### src/rtl/intr_sched.sv
// Nested priority-preemptive interrupt scheduler: edge-detects 4 request lines,
// grants the highest eligible source, redirects fetch and keeps an EPC stack.
module intr_sched #(
  parameter int N_SRC = 4,
  parameter int ADDR_W = 10,
  parameter logic [ADDR_W-1:0] VEC_BASE = 10'h3C0,
  parameter int DEPTH = 4
) (
  input  logic              clk_i,
  input  logic              rst_i,
  input  logic              intr_en_i,
  input  logic [N_SRC-1:0]  intr_mask_i,
  input  logic [N_SRC-1:0]  device_request_i,
  input  logic [ADDR_W-1:0] pc_next_i,
  input  logic              eret_i,
  input  logic              stall_i,
  output logic              intr_jmp_o,
  output logic [ADDR_W-1:0] intr_jmp_addr_o,
  output logic              eret_jmp_o,
  output logic [ADDR_W-1:0] epc_out_o,
  output logic [N_SRC-1:0]  pending_o,
  output logic [N_SRC-1:0]  in_service_o,
  output logic [2:0]        depth_o
);

  localparam int SRC_W = $clog2(N_SRC);
  localparam int PTR_W = $clog2(DEPTH);
  localparam logic [2:0] DEPTH_L = 3'(DEPTH);

  typedef enum logic [1:0] {IDLE, TAKE, RET} state_e;

  state_e              state_q;
  logic [N_SRC-1:0]    pending_q, pending_d, in_service_q, prev_req_q;
  logic [2:0]          depth_q;
  logic                eret_q, eret_d;
  logic                intr_jmp_q, eret_jmp_q;
  logic [ADDR_W-1:0]   intr_jmp_addr_q, epc_out_q;
  logic [ADDR_W-1:0]   stack_q [DEPTH];

  logic [N_SRC-1:0]    rise, allowed, elig, take_mask;
  logic [SRC_W-1:0]    win, top;
  logic                grant;
  logic [ADDR_W-1:0]   vec_addr;
  logic [PTR_W-1:0]    push_ptr, pop_ptr;

  always_comb begin
    rise = device_request_i & ~prev_req_q;
    // A source is allowed only if nothing at its own level or above is in service.
    allowed = '1;
    for (int i = 0; i < N_SRC; i++) begin
      for (int j = i; j < N_SRC; j++) begin
        if (in_service_q[j]) allowed[i] = 1'b0;
      end
    end
    elig = pending_q & intr_mask_i & allowed;
    win  = '0;
    top  = '0;
    for (int i = 0; i < N_SRC; i++) begin
      if (elig[i]) win = SRC_W'(i);
      if (in_service_q[i]) top = SRC_W'(i);
    end
    grant = intr_en_i & (|elig) & (depth_q < DEPTH_L) & ~stall_i
          & (state_q == IDLE) & ~eret_q;
    take_mask = grant ? ({{(N_SRC-1){1'b0}}, 1'b1} << win) : '0;
    // A fresh rise on the bit being taken re-pends it.
    pending_d = (pending_q & ~take_mask) | rise;
    eret_d    = ((state_q == IDLE) ? 1'b0 : eret_q) | eret_i;
    vec_addr  = VEC_BASE + (ADDR_W'(win) << 2);
    push_ptr  = depth_q[PTR_W-1:0];
    pop_ptr   = push_ptr - {{(PTR_W-1){1'b0}}, 1'b1};
  end

  always_ff @(posedge clk_i or posedge rst_i) begin
    if (rst_i) begin
      state_q         <= IDLE;
      pending_q       <= '0;
      in_service_q    <= '0;
      prev_req_q      <= '0;
      depth_q         <= '0;
      eret_q          <= 1'b0;
      intr_jmp_q      <= 1'b0;
      intr_jmp_addr_q <= '0;
      eret_jmp_q      <= 1'b0;
      epc_out_q       <= '0;
    end else begin
      prev_req_q <= device_request_i;
      pending_q  <= pending_d;
      eret_q     <= eret_d;
      case (state_q)
        IDLE: begin
          if (eret_q) begin
            if (depth_q != 3'd0) begin
              state_q           <= RET;
              eret_jmp_q        <= 1'b1;
              epc_out_q         <= stack_q[pop_ptr];
              in_service_q[top] <= 1'b0;
              depth_q           <= depth_q - 3'd1;
            end
          end else if (grant) begin
            state_q           <= TAKE;
            intr_jmp_q        <= 1'b1;
            intr_jmp_addr_q   <= vec_addr;
            in_service_q[win] <= 1'b1;
            depth_q           <= depth_q + 3'd1;
          end
        end
        TAKE: begin
          if (!stall_i) begin
            state_q         <= IDLE;
            intr_jmp_q      <= 1'b0;
            intr_jmp_addr_q <= '0;
          end
        end
        RET: begin
          if (!stall_i) begin
            state_q    <= IDLE;
            eret_jmp_q <= 1'b0;
            epc_out_q  <= '0;
          end
        end
        default: state_q <= IDLE;
      endcase
    end
  end

  always_ff @(posedge clk_i) begin
    if (grant) stack_q[push_ptr] <= pc_next_i;
  end

  assign intr_jmp_o      = intr_jmp_q;
  assign intr_jmp_addr_o = intr_jmp_addr_q;
  assign eret_jmp_o      = eret_jmp_q;
  assign epc_out_o       = epc_out_q;
  assign pending_o       = pending_q;
  assign in_service_o    = in_service_q;
  assign depth_o         = depth_q;

endmodule

### config.mk
export PLATFORM = asap7
export DESIGN_NAME = intr_sched
export DESIGN_NICKNAME = d
export VERILOG_FILES = /design/src/rtl/intr_sched.sv
export SDC_FILE = /design/constraint.sdc
export NUM_CORES = 1
export LEC_CHECK = 0
export CORE_MARGIN = 0.75
export CORE_UTILIZATION = 50
export CORNER = WC
export CTS_BUF_LIST = BUFx2_ASAP7_75t_R
export CTS_CLUSTER_DIAMETER = 30
export DETAILED_ROUTE_END_ITERATION = 8
export DONT_BUFFER_PORTS = 1
export GPL_ROUTABILITY_DRIVEN = 0
export GPL_TIMING_DRIVEN = 0
export PLACE_DENSITY_LB_ADDON = 0.05
export SKIP_CTS_REPAIR_TIMING = 1
export SYNTH_ARGS = -nofsm -noshare
export SYNTH_HDL_FRONTEND = slang
export SYNTH_SLANG_ARGS = --single-unit
### constraint.sdc
# times in ps, capacitances in fF
create_clock -name clk_i -period 710 [get_ports clk_i]
set_input_delay 35.5 -clock clk_i [delete_from_list [all_inputs] [get_ports clk_i]]
set_output_delay 35.5 -clock clk_i [all_outputs]
set_load 5 [all_outputs]
# Yosys cells after proc, flatten, opt, wreduce, memory -nomap -nowiden
# Memory sizes are Yosys's and may differ from the RTL's.
# Cells that the tools add are included.
dict set report totals {
  reg_bits 40
  ramBits 40
  input_bits 23
  output_inout_bits 33
  word_cells 113
  mem_count 1
}
# memory words word_bits rd rd_ports_with_merged_regs write_ports line
set mem_list {}
lappend mem_list {stack_q 4 10 1 0 1 38} ;# logic [ADDR_W-1:0] stack_q [DEPTH];
dict set report classes {
  n_addsub 4
  order_cmp 5
  eq_ne 12
  n_shift 1
  mux 49
  bitwise_logic 18
  reduce_logical 13
}
# cell n
set op_table {}
lappend op_table {{$mux 10} 5}
lappend op_table {{$pmux 10 s2} 2}
lappend op_table {{$mux 1} 22}
lappend op_table {{$and 4x4->4} 5}
lappend op_table {{$mux 2} 8}
lappend op_table {{$mux 4} 4}
lappend op_table {{$ne 2x2->1 const B} 6}
lappend op_table {{$not 4->4} 3}
lappend op_table {{$mux 3} 3}
lappend op_table {{$add 7x5->8 const A} 1}
lappend op_table {{$or 4x4->4} 2}
lappend op_table {{$reduce_and 4->1} 2}
lappend op_table {{$lt 2x3->1 const B} 2}
lappend op_table {{$reduce_and 3->1} 2}
lappend op_table {{$reduce_bool 2->1} 3}
lappend op_table {{$and 1x1->1} 5}
lappend op_table {{$demux 1 s2} 2}
lappend op_table {{$ge 2x1->1 const B} 2}
lappend op_table {{$ne 2x1->1 const B} 2}
lappend op_table {{$pmux 1 s2} 2}
lappend op_table {{$pmux 2 s2} 1}
lappend op_table {{$reduce_or 4->1} 1}
lappend op_table {{$shl 1x2->4 const A} 1}
lappend op_table {{$add 3x1->3 const B} 1}
lappend op_table {{other kinds (13)} 15}

# Longest topological paths before layout
# Gate-level depths: netlist (run 1).
dict set report depth {
  ltp_word 15
  depth_mapped 7
  ltp_nobuf 5
}

# Worst setup path before layout (run 1)
# Ideal clock, no wire load.
dict set report synth_path {
  path_type {reg-to-reg}
  startpoint {reg in_service_q[3], in the netlist in_service_o[3]}
  endpoint {reg depth_q[0], in the netlist depth_o[0]}
  setup_ps 34.2
  arrival_time_ps 402.4
  t_required_ps 675.8
  setup_slack_ps 273.4
  stages_incl_launch_ff 6
  path_buffers 0
  synth_period_minus_slack_ps 436.6
  path_cell_list {DFFASRHQNx1 AND2x4 AO33x2 OR4x2 AND2x2 XNOR2x2}
}
dict set report synth_via {
  elab_chain_len 10
  elab_cells_between_ends 13
  cone_classes {mux (4); bitwise (6); reduce/logical (3)}
}
# item line
set synth_rtl {}
lappend synth_rtl {{start, declared} 33} ;# logic [N_SRC-1:0] pending_q, pending_d, in_service_q, prev_req_q;
lappend synth_rtl {{start signal, assigned} 77} ;# in_service_q <= '0;
lappend synth_rtl {{start signal, assigned by index} 96} ;# in_service_q[top] <= 1'b0;
lappend synth_rtl {{start signal, assigned by index} 103} ;# in_service_q[win] <= 1'b1;
lappend synth_rtl {{$mux 1} 52} ;# if (in_service_q[j]) allowed[i] = 1'b0;
lappend synth_rtl {{$and 4x4->4 *} 55} ;# elig = pending_q & intr_mask_i & allowed;
lappend synth_rtl {{$reduce_or 4->1 *} 62} ;# grant = intr_en_i & (|elig) & (depth_q < DEPTH_L) & ~stall_i
lappend synth_rtl {{$and 1x1->1 * (3 in series)} 62}
lappend synth_rtl {{$and 1x1->1 * (2 in series)} 63} ;# & (state_q == IDLE) & ~eret_q;
lappend synth_rtl {{$reduce_bool 2->1 (no line) *} --}
lappend synth_rtl {{$reduce_and 3->1 (no line) *} --}
lappend synth_rtl {{end signal, assigned} 97} ;# depth_q <= depth_q - 3'd1;
lappend synth_rtl {{end signal, assigned} 104} ;# depth_q <= depth_q + 3'd1;
lappend synth_rtl {{end, declared} 34} ;# logic [2:0] depth_q;
# Every way passes the cells marked *; elsewhere a longest branch is shown, timed or not.
# A chain may end at the register's enable or synchronous reset.

# Worst setup path after layout (run 1)
dict set report layout_path {
  startpoint {reg in_service_q[3], in the netlist in_service_o[3]}
  endpoint {mem stack_q[1][8]}
}
dict set report layout_via {
  elab_chain_len 10
  elab_cells_between_ends 13
  cone_classes {mux (6); bitwise (6); reduce/logical (1)}
}
# item line
set layout_rtl {}
lappend layout_rtl {{$mux 1} 52}
lappend layout_rtl {{$and 4x4->4 *} 55}
lappend layout_rtl {{$reduce_or 4->1 *} 62}
lappend layout_rtl {{$and 1x1->1 * (3 in series)} 62}
lappend layout_rtl {{$and 1x1->1 * (2 in series)} 63}
lappend layout_rtl {{$mux 1 *} 127} ;# if (grant) stack_q[push_ptr] <= pc_next_i;
lappend layout_rtl {{$mux 1 (implied by the code) *} 127}
lappend layout_rtl {{end, declared} 38}
# Marks and branches as above.

==> results of run 1 <==
-- layer usage --
| layer | GRT usage | wire length, um | vias up |
|---|---|---|---|
| M2 | 0.2382 | 449 | 1940 |
| M7 | 0 | 0 | - |
| M5 | 0.04043 | 36 | 0 |
| M6 | 0 | 0 | 0 |
| M3 | 0.1466 | 445 | 220 |
| M4 | 0.02350 | 96 | 47 |
| M1 | - | - | 1444 |
-- area by class of cell --
type	count	area, um^2
Inverter	62	2.756
Buffer	28	2.449
Clock inverter	7	0.4957
Tie cell	36	1.575
Multi-Input combinational cell	210	21.68
Fill cell	579	39.29
Sequential cell	72	23.79
Timing Repair Buffer	73	5.482
Clock buffer	9	0.6561
Tap cell	74	2.158
-- worst min-delay path, stage by stage --
cell	delay (ps)
BUFx2	23
BUFx2	30
AND3x1	24
AO21x1	26
-- metrics by stage --
stage               total power, W  area (um^2)
detailed placement       0.0003842        54.65
floorplan                0.0003617        52.24
finish                   0.0004367        61.05
global placement         0.0003820        54.40
CTS                      0.0004289        55.80
global route             0.0004530        61.05
-- final timing paths --
path | to | slack, ps
max in group asynchronous | pending_o[1] | 637
worst max register to register | stack_q[1][8] | 194
worst min register to register | stack_q[0][3] | 78
worst max-delay path | stack_q[1][8] | 194
worst min-delay path | stack_q[2][3] | 8
min in group asynchronous | depth_o[0] | 19
-- sequential cells by signal, indices dropped and copies added (netlist names), 2 cells and up --
register,flops
depth_o,3
state_q,2
pending_o,4
stack_q,40
intr_jmp_addr_o,3
epc_out_o,10
prev_req_q,4
in_service_o,4
-- cell usage after synthesis (2+ instances only) --
master	number
AND4x1	13
NAND2x2	2
AOI211x1	2
INVx1	60
BUFx6f	5
INVx2	2
OA21x2	14
OA211x2	21
OR3x1	3
AO22x2	2
AO22x1	2
NAND2x1	31
BUFx3	3
DFFASRHQNx1	32
DFFHQNx1	40
AOI21x1	24
AND2x4	2
XNOR2x2	3
BUFx2	20
AND2x2	6
AO21x2	2
AO21x1	38
AND3x1	36
-- report_power, final --
group | internal (W) | leakage, nW | switching (W) | total [W]
clock network | 0.0000132 | 15.6 | 0.0000348 | 0.0000480
logic | 0.0000932 | 457 | 0.000116 | 0.000209
registers | 0.000156 | 194 | 0.0000229 | 0.000179
-- cell families after synthesis --
logic type             count (synthesis)  synth area share
AO/OA/AOI/OAI                        108            0.2284
XOR/XNOR                               4           0.01264
buffers and inverters                 90            0.1023
flip-flops                            72            0.4688
other                                  2          0.001724
AND/OR/NAND/NOR                       98            0.1862
-- cells in the final DEF, fill, tap and decap left out, types with 4 or more instances in the layout --
master       netlist  routed
DFFHQNx1          40      40
AOI21x1           24      24
BUFx2             20     101
AND2x2             6       6
OA211x2           21      21
NAND2x1           31      31
TIEHIx1            1      32
TIELOx1            1       4
DFFASRHQNx1       32      32
AND3x1            36      36
INVx2              2       5
INVx3              0       4
AND4x1            13      13
BUFx6f             5       5
AO21x1            38      38
INVx1             60      59
OA21x2            14      14
==> qor.yml, run 1 <==
die_area_um2: 134.0
status: "complete, no violations"
syn_avg_cell_area_um2: 0.1357
cp_top_family: "simple AND/OR/NAND/NOR gates"
ir_drop_v: 0.002550
synth_area_leader_cell: "DFFASRHQNx1"
synthTopCellsByArea: "DFFASRHQNx1 (24%), DFFHQNx1 (23%), AO21x1 (6.5%)"
antenna_cells: 0
overflow: 0
critPathLaunchType: "register"
drt-initial-drc-count: 34
h-tree-depth: 3
yosys.cell_types.count: 34
clockBufferDepth: 2
clock_latency_ps: 98
hpwl_um: 746.1
drv_cap: 0
route.detailed.drc: 0
crit_required_ps: 789
cpPeakStageDelay_ps: 135
syn_to_final_growth_pct: 20.28
power_leakage_nw: 666.9
path_class: "register to register"
hp-class: "input pin to register"
crit_arrival_ps: 595
synthCells: 374
reg2reg_from: "in_service_o[3]"
startpoint: "in_service_o[3]"
cts_sinks: 72
dpl.cell_count: 483
nets: 515
tns_ps: 0
critPathBufInv: 3
synth_area_um2: 50.75
synthFlopType: "DFFHQNx1"
finalCritPeriodShare: 0.7269
cp_max_fo: 10
skew_ps: 10.02
instances_no_fill: 571
hold_violations: 0
vias: 3651
yosysWarnings: 1
post-route-min-period_ps: 516.1
critPathSlowestCell: "DFFASRHQNx1"
timing.final.max_slew_violations: 0
core_um2: 100.3
grt_start_max_net_pins: 18
ys_ff_latch: 72
hp-start: "pc_next_i[3]"
die_h_um: 11.58
cts_inserted_buffers: 9
relSlewSlack: 0.6073
setup_ws_ps: 193.9
final_layout_size_suffix_gt1_frac: 0.3581
setup_viol: 0
wire_per_inst_um: 1.799
ys_seq_area_frac: 0.4688
tightest_slew_ps: 125.7
final_util: 0.6084
cts_tree: "built"
viasPerCell: 6.394
port_buffers: 0
grtUsageTotal: 0.08986
grt_pass1_vias: 3039
holdPathStages: 4
start_util: 0.5058
die_w_um: 11.58
rsz0062_at_grt: "no"
ant_nets: 0
grt_pass1_wl_mm: 1.523
crit_path_end_kind: "register"
ios: 56
clkTransAtPathRegs_ps: 62
rows: 37
dr.pass1.iters: 4
path_depth: 8
place_ws_ps: 248.8
async_reset_ff_frac: 0.4444
pwr_density_cell_nw_per_um2: 7153
cp_cell_sequence: "AND3x1 -> AND4x1 -> OA31x2 -> BUFx6f -> AND3x1 -> BUFx2 -> AO21x1 -> BUFx2"
wl_mm: 1.027
fmax_ghz: 1.938
whs_ps: 8.099
yosys.area.top_type_share: 0.2390
worstRegToRegCells: 8
cts_root_buf: "BUFx2"
(Power assumes the default switching activity.)
==> run 2: changes to the inputs <==
==> constraint.sdc (replaced) <==
# times in ps, capacitances in fF
create_clock -name clk_i -period 530 [get_ports clk_i]
set_input_delay 26.5 -clock clk_i [delete_from_list [all_inputs] [get_ports clk_i]]
set_output_delay 26.5 -clock clk_i [all_outputs]
set_load 5 [all_outputs]
==> qor.yml, run 2 (synthesis results as in run 1) <==
critPathLaunchType: "register"  # unchanged
die_h_um: 11.58  # unchanged
cp_max_fo: 10  # unchanged
final_area_um2: 62.65  # was 61.05 um^2
h-tree-depth: 3  # unchanged
power.switching_w: 0.0002352  # was 0.0001735 W
setup_viol: 0  # unchanged
largest_reg_flops: 40  # unchanged
overflow: 0  # unchanged
intPower_w: 0.0003571  # was 0.0002625 W
grtUsageTotal: 0.08986  # unchanged
final_layout_size_suffix_gt1_frac: 0.3854  # was 0.3581
grt_pass1_wl_mm: 1.523  # unchanged
power_frac_clock: 0.108  # was 0.110
rows: 37  # unchanged
crit_path_end: "stack_q[1][0]"  # was stack_q[1][8]
mostFrequentLayoutCells: "BUFx2 (123), INVx1 (59), DFFHQNx1 (40), AO21x1 (38), AND3x1 (36)"  # was BUFx2 (101), INVx1 (59), DFFHQNx1 (40), AO21x1 (38), AND3x1 (36)
ios: 56  # unchanged
crit_arrival_ps: 591  # was 595 ps
r2r_setup_slack_ps: 19  # was 194 ps
mostFrequentLayoutCell: "BUFx2"  # unchanged
fmax_ghz: 1.958  # was 1.938 GHz
seqPwrFrac: 0.405  # was 0.410
wl_mm: 1.067  # was 1.027 mm
grt_start_max_net_pins: 18  # unchanged
syn_to_final_growth_pct: 23.44  # was 20.28%
path_depth: 8  # unchanged
startpoint: "in_service_o[3]"  # unchanged
rsz0062_at_grt: "no"  # unchanged
reg2reg_from: "in_service_o[3]"  # unchanged
cpPeakStageDelay_ps: 135  # about the same
post_dp_cell_area_um2: 54.65  # unchanged
use_m2: 0.2382  # unchanged
pwr_density_cell_nw_per_um2: 9465  # was 7153 nW/um^2
p_sw_frac: 0.3967  # was 0.3973
grt_use_m4: 0.02350  # unchanged
cts_sinks: 72  # unchanged
worstRegToRegCells: 8  # unchanged
hp-class: "input pin to asynchronous set/reset pin"  # was input pin to register
regMostFlops: "stack_q"  # unchanged
core_um2: 100.3  # unchanged
wire_per_inst_um: 1.799  # about the same
cts_root_buf: "BUFx2"  # unchanged
critPathBufInv: 3  # unchanged
cp_top_family: "simple AND/OR/NAND/NOR gates"  # unchanged
cp_cell_sequence: "AND3x1 -> AND4x1 -> OA31x2 -> BUFx6f -> AND3x1 -> BUFx2 -> AO21x1 -> BUFx2"  # unchanged
hpwl_um: 746.1  # unchanged
post-route-min-period_ps: 510.7  # was 516.1 ps
clock_latency_ps: 98  # about the same
crit_required_ps: 610  # was 789 ps
place_ws_ps: 68.77  # was 248.8 ps
drv_cap: 0  # unchanged
setup_ws_ps: 19.27  # was 193.9 ps
nets: 537  # was 515
drt-initial-drc-count: 34  # unchanged
tns_ps: 0  # unchanged
start_util: 0.5058  # unchanged
skew_ps: 9.858  # was 10.02 ps
timing.final.max_slew_violations: 0  # unchanged
viasPerCell: 6.401  # was 6.394
ant_nets: 0  # unchanged
clkTransAtPathRegs_ps: 59  # was 62 ps
die_w_um: 11.58  # unchanged
worst_r2r_endpoint: "stack_q[1][0]"  # was stack_q[1][8]
power_leakage_nw: 694.0  # was 666.9 nW
critPathSlowestCell: "DFFASRHQNx1"  # unchanged
cts_inserted_buffers: 9  # unchanged
crit_path_end_kind: "register"  # unchanged
path_class: "register to register"  # unchanged
dr.pass1.iters: 4  # unchanged
vias: 3796  # was 3651
busiest_layer: "M2"  # unchanged
route.detailed.drc: 0  # unchanged
die_area_um2: 134.0  # unchanged
power_frac_comb: 0.487  # was 0.480
final.fill_count: 580  # was 579
grt_pass1_vias: 3039  # unchanged
antenna_cells: 0  # unchanged
final_util: 0.6244  # was 0.6084
tightest_slew_ps: 129.1  # was 125.7 ps
hold_violations: 0  # unchanged
status: "complete, no violations"  # unchanged
grt.m3_usage: 0.1466  # unchanged
ir_drop_v: 0.003433  # was 0.002550 V
port_buffers: 0  # unchanged
finalCritPeriodShare: 0.9636  # was 0.7269
clockBufferDepth: 2  # unchanged
cts_tree: "built"  # unchanged
relSlewSlack: 0.5967  # was 0.6073
[run 2: worst min-delay path, stage by stage]
cell and delay, ps:
BUFx2 23, BUFx2 26, BUFx2 28, INVx2 13
BUFx12 38
[run 2: worst min-delay path by stage]
stage	startpoint	end	slack, ps	cells after the start
after floorplan	device_request_i[0]	prev_req_q[0]	8	0
after global placement	device_request_i[3]	prev_req_q[3]	8	0
after detailed placement	device_request_i[2]	prev_req_q[2]	8	0
after CTS	device_request_i[0]	prev_req_q[0]	-113	0
after global routing	intr_mask_i[3]	intr_jmp_addr_o[2]	1	4
final	rst_i	depth_o[0]	9	5
[run 2: area by class of cell]
class                           count  area (um^2)  share of cell area
Clock buffer                        9       0.6561             0.01047
Clock inverter                      7       0.4957            0.007912
Buffer                             28        2.449             0.03910
Inverter                           62        2.756             0.04398
Sequential cell                    72        23.79              0.3798
Multi-Input combinational cell    210        21.68              0.3461
Tap cell                           74        2.158             0.03444
Timing Repair Buffer               95        7.086              0.1131
Tie cell                           36        1.575             0.02513
[run 2: per-layer routing]
metal / up-vias / wire, um
M4: 52 / 108
M7: - / 0
M1: 1488 / -
M2: 2021 / 448
M5: 0 / 36
M6: 0 / 0
M3: 235 / 474
[run 2: stage by stage]
| stage | power, W | hold WS, ps | instances |
|---|---|---|---|
| 6_report | 0.0005930 | 9.372 | 593 |
| 5_1_grt | 0.0006144 | 0.9748 | 593 |
| 4_1_cts | 0.0005744 | -112.8 | 499 |
| 3_5_place_dp | 0.0005145 | 7.722 | 483 |
| 3_3_place_gp | 0.0005116 | 7.728 | 482 |
| 2_1_floorplan | 0.0004843 | 7.643 | 408 |
[run 2: power groups by stage]
stage | clock network [W] | logic (W) | registers [W]
3_5_place_dp | 0 | 0.000269 | 0.000246
3_3_place_gp | 0 | 0.000267 | 0.000245
6_report | 0.0000643 | 0.000288 | 0.000240
4_1_cts | 0.0000648 | 0.000270 | 0.000240
2_1_floorplan | 0 | 0.000243 | 0.000241
5_1_grt | 0.0000688 | 0.000303 | 0.000243
==> run 3: changes to the inputs <==
--- a/config.mk
+++ b/config.mk
@@ -15,6 +15,7 @@
 export GPL_ROUTABILITY_DRIVEN = 0
 export GPL_TIMING_DRIVEN = 0
 export PLACE_DENSITY_LB_ADDON = 0.05
+export RECOVER_POWER = 25
 export SKIP_CTS_REPAIR_TIMING = 1
 export SYNTH_ARGS = -nofsm -noshare
 export SYNTH_HDL_FRONTEND = slang
==> qor.yml, run 3 (synthesis results as in run 1) <==
status: "complete, no violations"  # unchanged
path_class: "register to register"  # unchanged
rows: 37  # unchanged
critPathBufInv: 3  # unchanged
whs_ps: 12.28  # was 9.372 ps
grt_start_max_net_pins: 18  # unchanged
skew_ps: 9.847  # was 9.858 ps
die_h_um: 11.58  # unchanged
cts_inserted_buffers: 9  # unchanged
cpPeakStageDelay_ps: 135  # about the same
hold_violations: 0  # unchanged
ir_drop_v: 0.003433  # about the same
ant_nets: 0  # unchanged
grt.m3_usage: 0.1466  # unchanged
cts_tree: "built"  # unchanged
die_w_um: 11.58  # unchanged
die_area_um2: 134.0  # unchanged
core_um2: 100.3  # unchanged
drt-initial-drc-count: 34  # unchanged
worst_r2r_endpoint: "stack_q[1][0]"  # unchanged
regMostFlops: "stack_q"  # unchanged
grt_pass1_wl_mm: 1.523  # unchanged
dpl.cell_count: 483  # unchanged
instances_no_fill: 593  # unchanged
wire_per_inst_um: 1.799  # unchanged
drv_cap: 0  # unchanged
start_util: 0.5058  # unchanged
cp_max_fo: 10  # unchanged
rsz0062_at_grt: "no"  # unchanged
clockBufferDepth: 2  # unchanged
timing.final.max_slew_violations: 0  # unchanged
final_layout_size_suffix_gt1_frac: 0.3834  # was 0.3854
critPathSlowestCell: "DFFASRHQNx1"  # unchanged
cts_root_buf: "BUFx2"  # unchanged
p_total_w: 0.0005926  # was 0.0005930 W
crit_path_end: "stack_q[1][0]"  # unchanged
final_util: 0.6226  # was 0.6244
mostFrequentLayoutCell: "BUFx2"  # unchanged
startpoint: "in_service_o[3]"  # unchanged
cp_cell_sequence: "AND3x1 -> AND4x1 -> OA31x2 -> BUFx6f -> AND3x1 -> BUFx2 -> AO21x1 -> BUFx2"  # unchanged
clkTransAtPathRegs_ps: 53  # was 59 ps
grt_use_m4: 0.02350  # unchanged
busiest_layer: "M2"  # unchanged
final.fill_count: 583  # was 580
setup_viol: 0  # unchanged
r2r_setup_slack_ps: 19  # about the same
largest_reg_flops: 40  # unchanged
viasPerCell: 6.408  # was 6.401
worstRegToRegCells: 8  # unchanged
grt_pass1_vias: 3039  # unchanged
critPathLaunchType: "register"  # unchanged
pwr_density_cell_nw_per_um2: 9486  # was 9465 nW/um^2
relSlewSlack: 0.5967  # unchanged
fmax_ghz: 1.958  # about the same
reg2reg_from: "in_service_o[3]"  # unchanged
port_buffers: 0  # unchanged
mostFrequentLayoutCells: "BUFx2 (124), INVx1 (60), DFFHQNx1 (40), AO21x1 (38), AND3x1 (36)"  # was BUFx2 (123), INVx1 (59), DFFHQNx1 (40), AO21x1 (38), AND3x1 (36)
use_m2: 0.2382  # unchanged
syn_to_final_growth_pct: 23.10  # was 23.44%
cts_sinks: 72  # unchanged
antenna_cells: 0  # unchanged
power_leakage_nw: 689.7  # was 694.0 nW
finalCritPeriodShare: 0.9636  # about the same
path_depth: 8  # unchanged
h-tree-depth: 3  # unchanged
clock_latency_ps: 98  # about the same
post-route-min-period_ps: 510.7  # about the same
tightest_slew_ps: 129.1  # unchanged
tns_ps: 0  # unchanged
vias: 3800  # was 3796
route.detailed.drc: 0  # unchanged
crit_path_end_kind: "register"  # unchanged
wl_mm: 1.067  # unchanged
cp_top_family: "simple AND/OR/NAND/NOR gates"  # unchanged
dr.pass1.iters: 4  # unchanged
hpwl_um: 746.1  # unchanged
overflow: 0  # unchanged
nets: 537  # unchanged
ios: 56  # unchanged
crit_required_ps: 610  # about the same
hp-class: "input pin to register"  # was input pin to asynchronous set/reset pin
grtUsageTotal: 0.08986  # unchanged
crit_arrival_ps: 591  # about the same
-- run 3: area by class of cell --
class	instances	area, um^2	share of cell area
Inverter	62	2.741	0.04387
Clock buffer	9	0.6561	0.01050
Tie cell	36	1.575	0.02520
Sequential cell	72	23.79	0.3809
Tap cell	74	2.158	0.03454
Buffer	28	2.449	0.03921
Clock inverter	7	0.4957	0.007935
Timing Repair Buffer	95	6.926	0.1109
Multi-Input combinational cell	210	21.68	0.3470
-- run 3: worst min path at each step --
stage,startpoint,end,slack (ps),cells after the start
2_1_floorplan,device_request_i[0],prev_req_q[0],8,0
3_3_place_gp,device_request_i[3],prev_req_q[3],8,0
3_5_place_dp,device_request_i[2],prev_req_q[2],8,0
4_1_cts,device_request_i[0],prev_req_q[0],-113,0
5_1_grt,intr_mask_i[3],intr_jmp_addr_o[2],1,4
6_report,intr_mask_i[3],in_service_o[3],12,4
-- run 3: per-stage QoR --
stage	setup WS [ps]	instance area, um^2
2_1_floorplan	93.42	52.24
3_3_place_gp	71.40	54.40
3_5_place_dp	68.77	54.65
4_1_cts	60.48	55.80
5_1_grt	4.467	62.48
6_report	19.30	62.48
-- run 3: per-layer routing --
metal  part of all wire  wire, um  up-vias
M7                    0         0        -
M6                    0         0        0
M5                0.034        36        0
M4                 0.10       109       52
M3                 0.44       474      239
M2                 0.42       446     2021
M1                    -         -     1488
-- run 3: power by group --
part,switching (W),internal (W)
Clock,0.0000466,0.0000176
Sequential,0.0000309,0.000209
Combinational,0.000158,0.000130
Total,0.000235,0.000357
-- run 3: worst register-to-register path, delay by kind of cell (launching register included) --
kind / cells / stage delay (ps)
simple gates: 3 / 174
flops: 1 / 135
compound gates: 2 / 91
buf+inv: 3 / 95
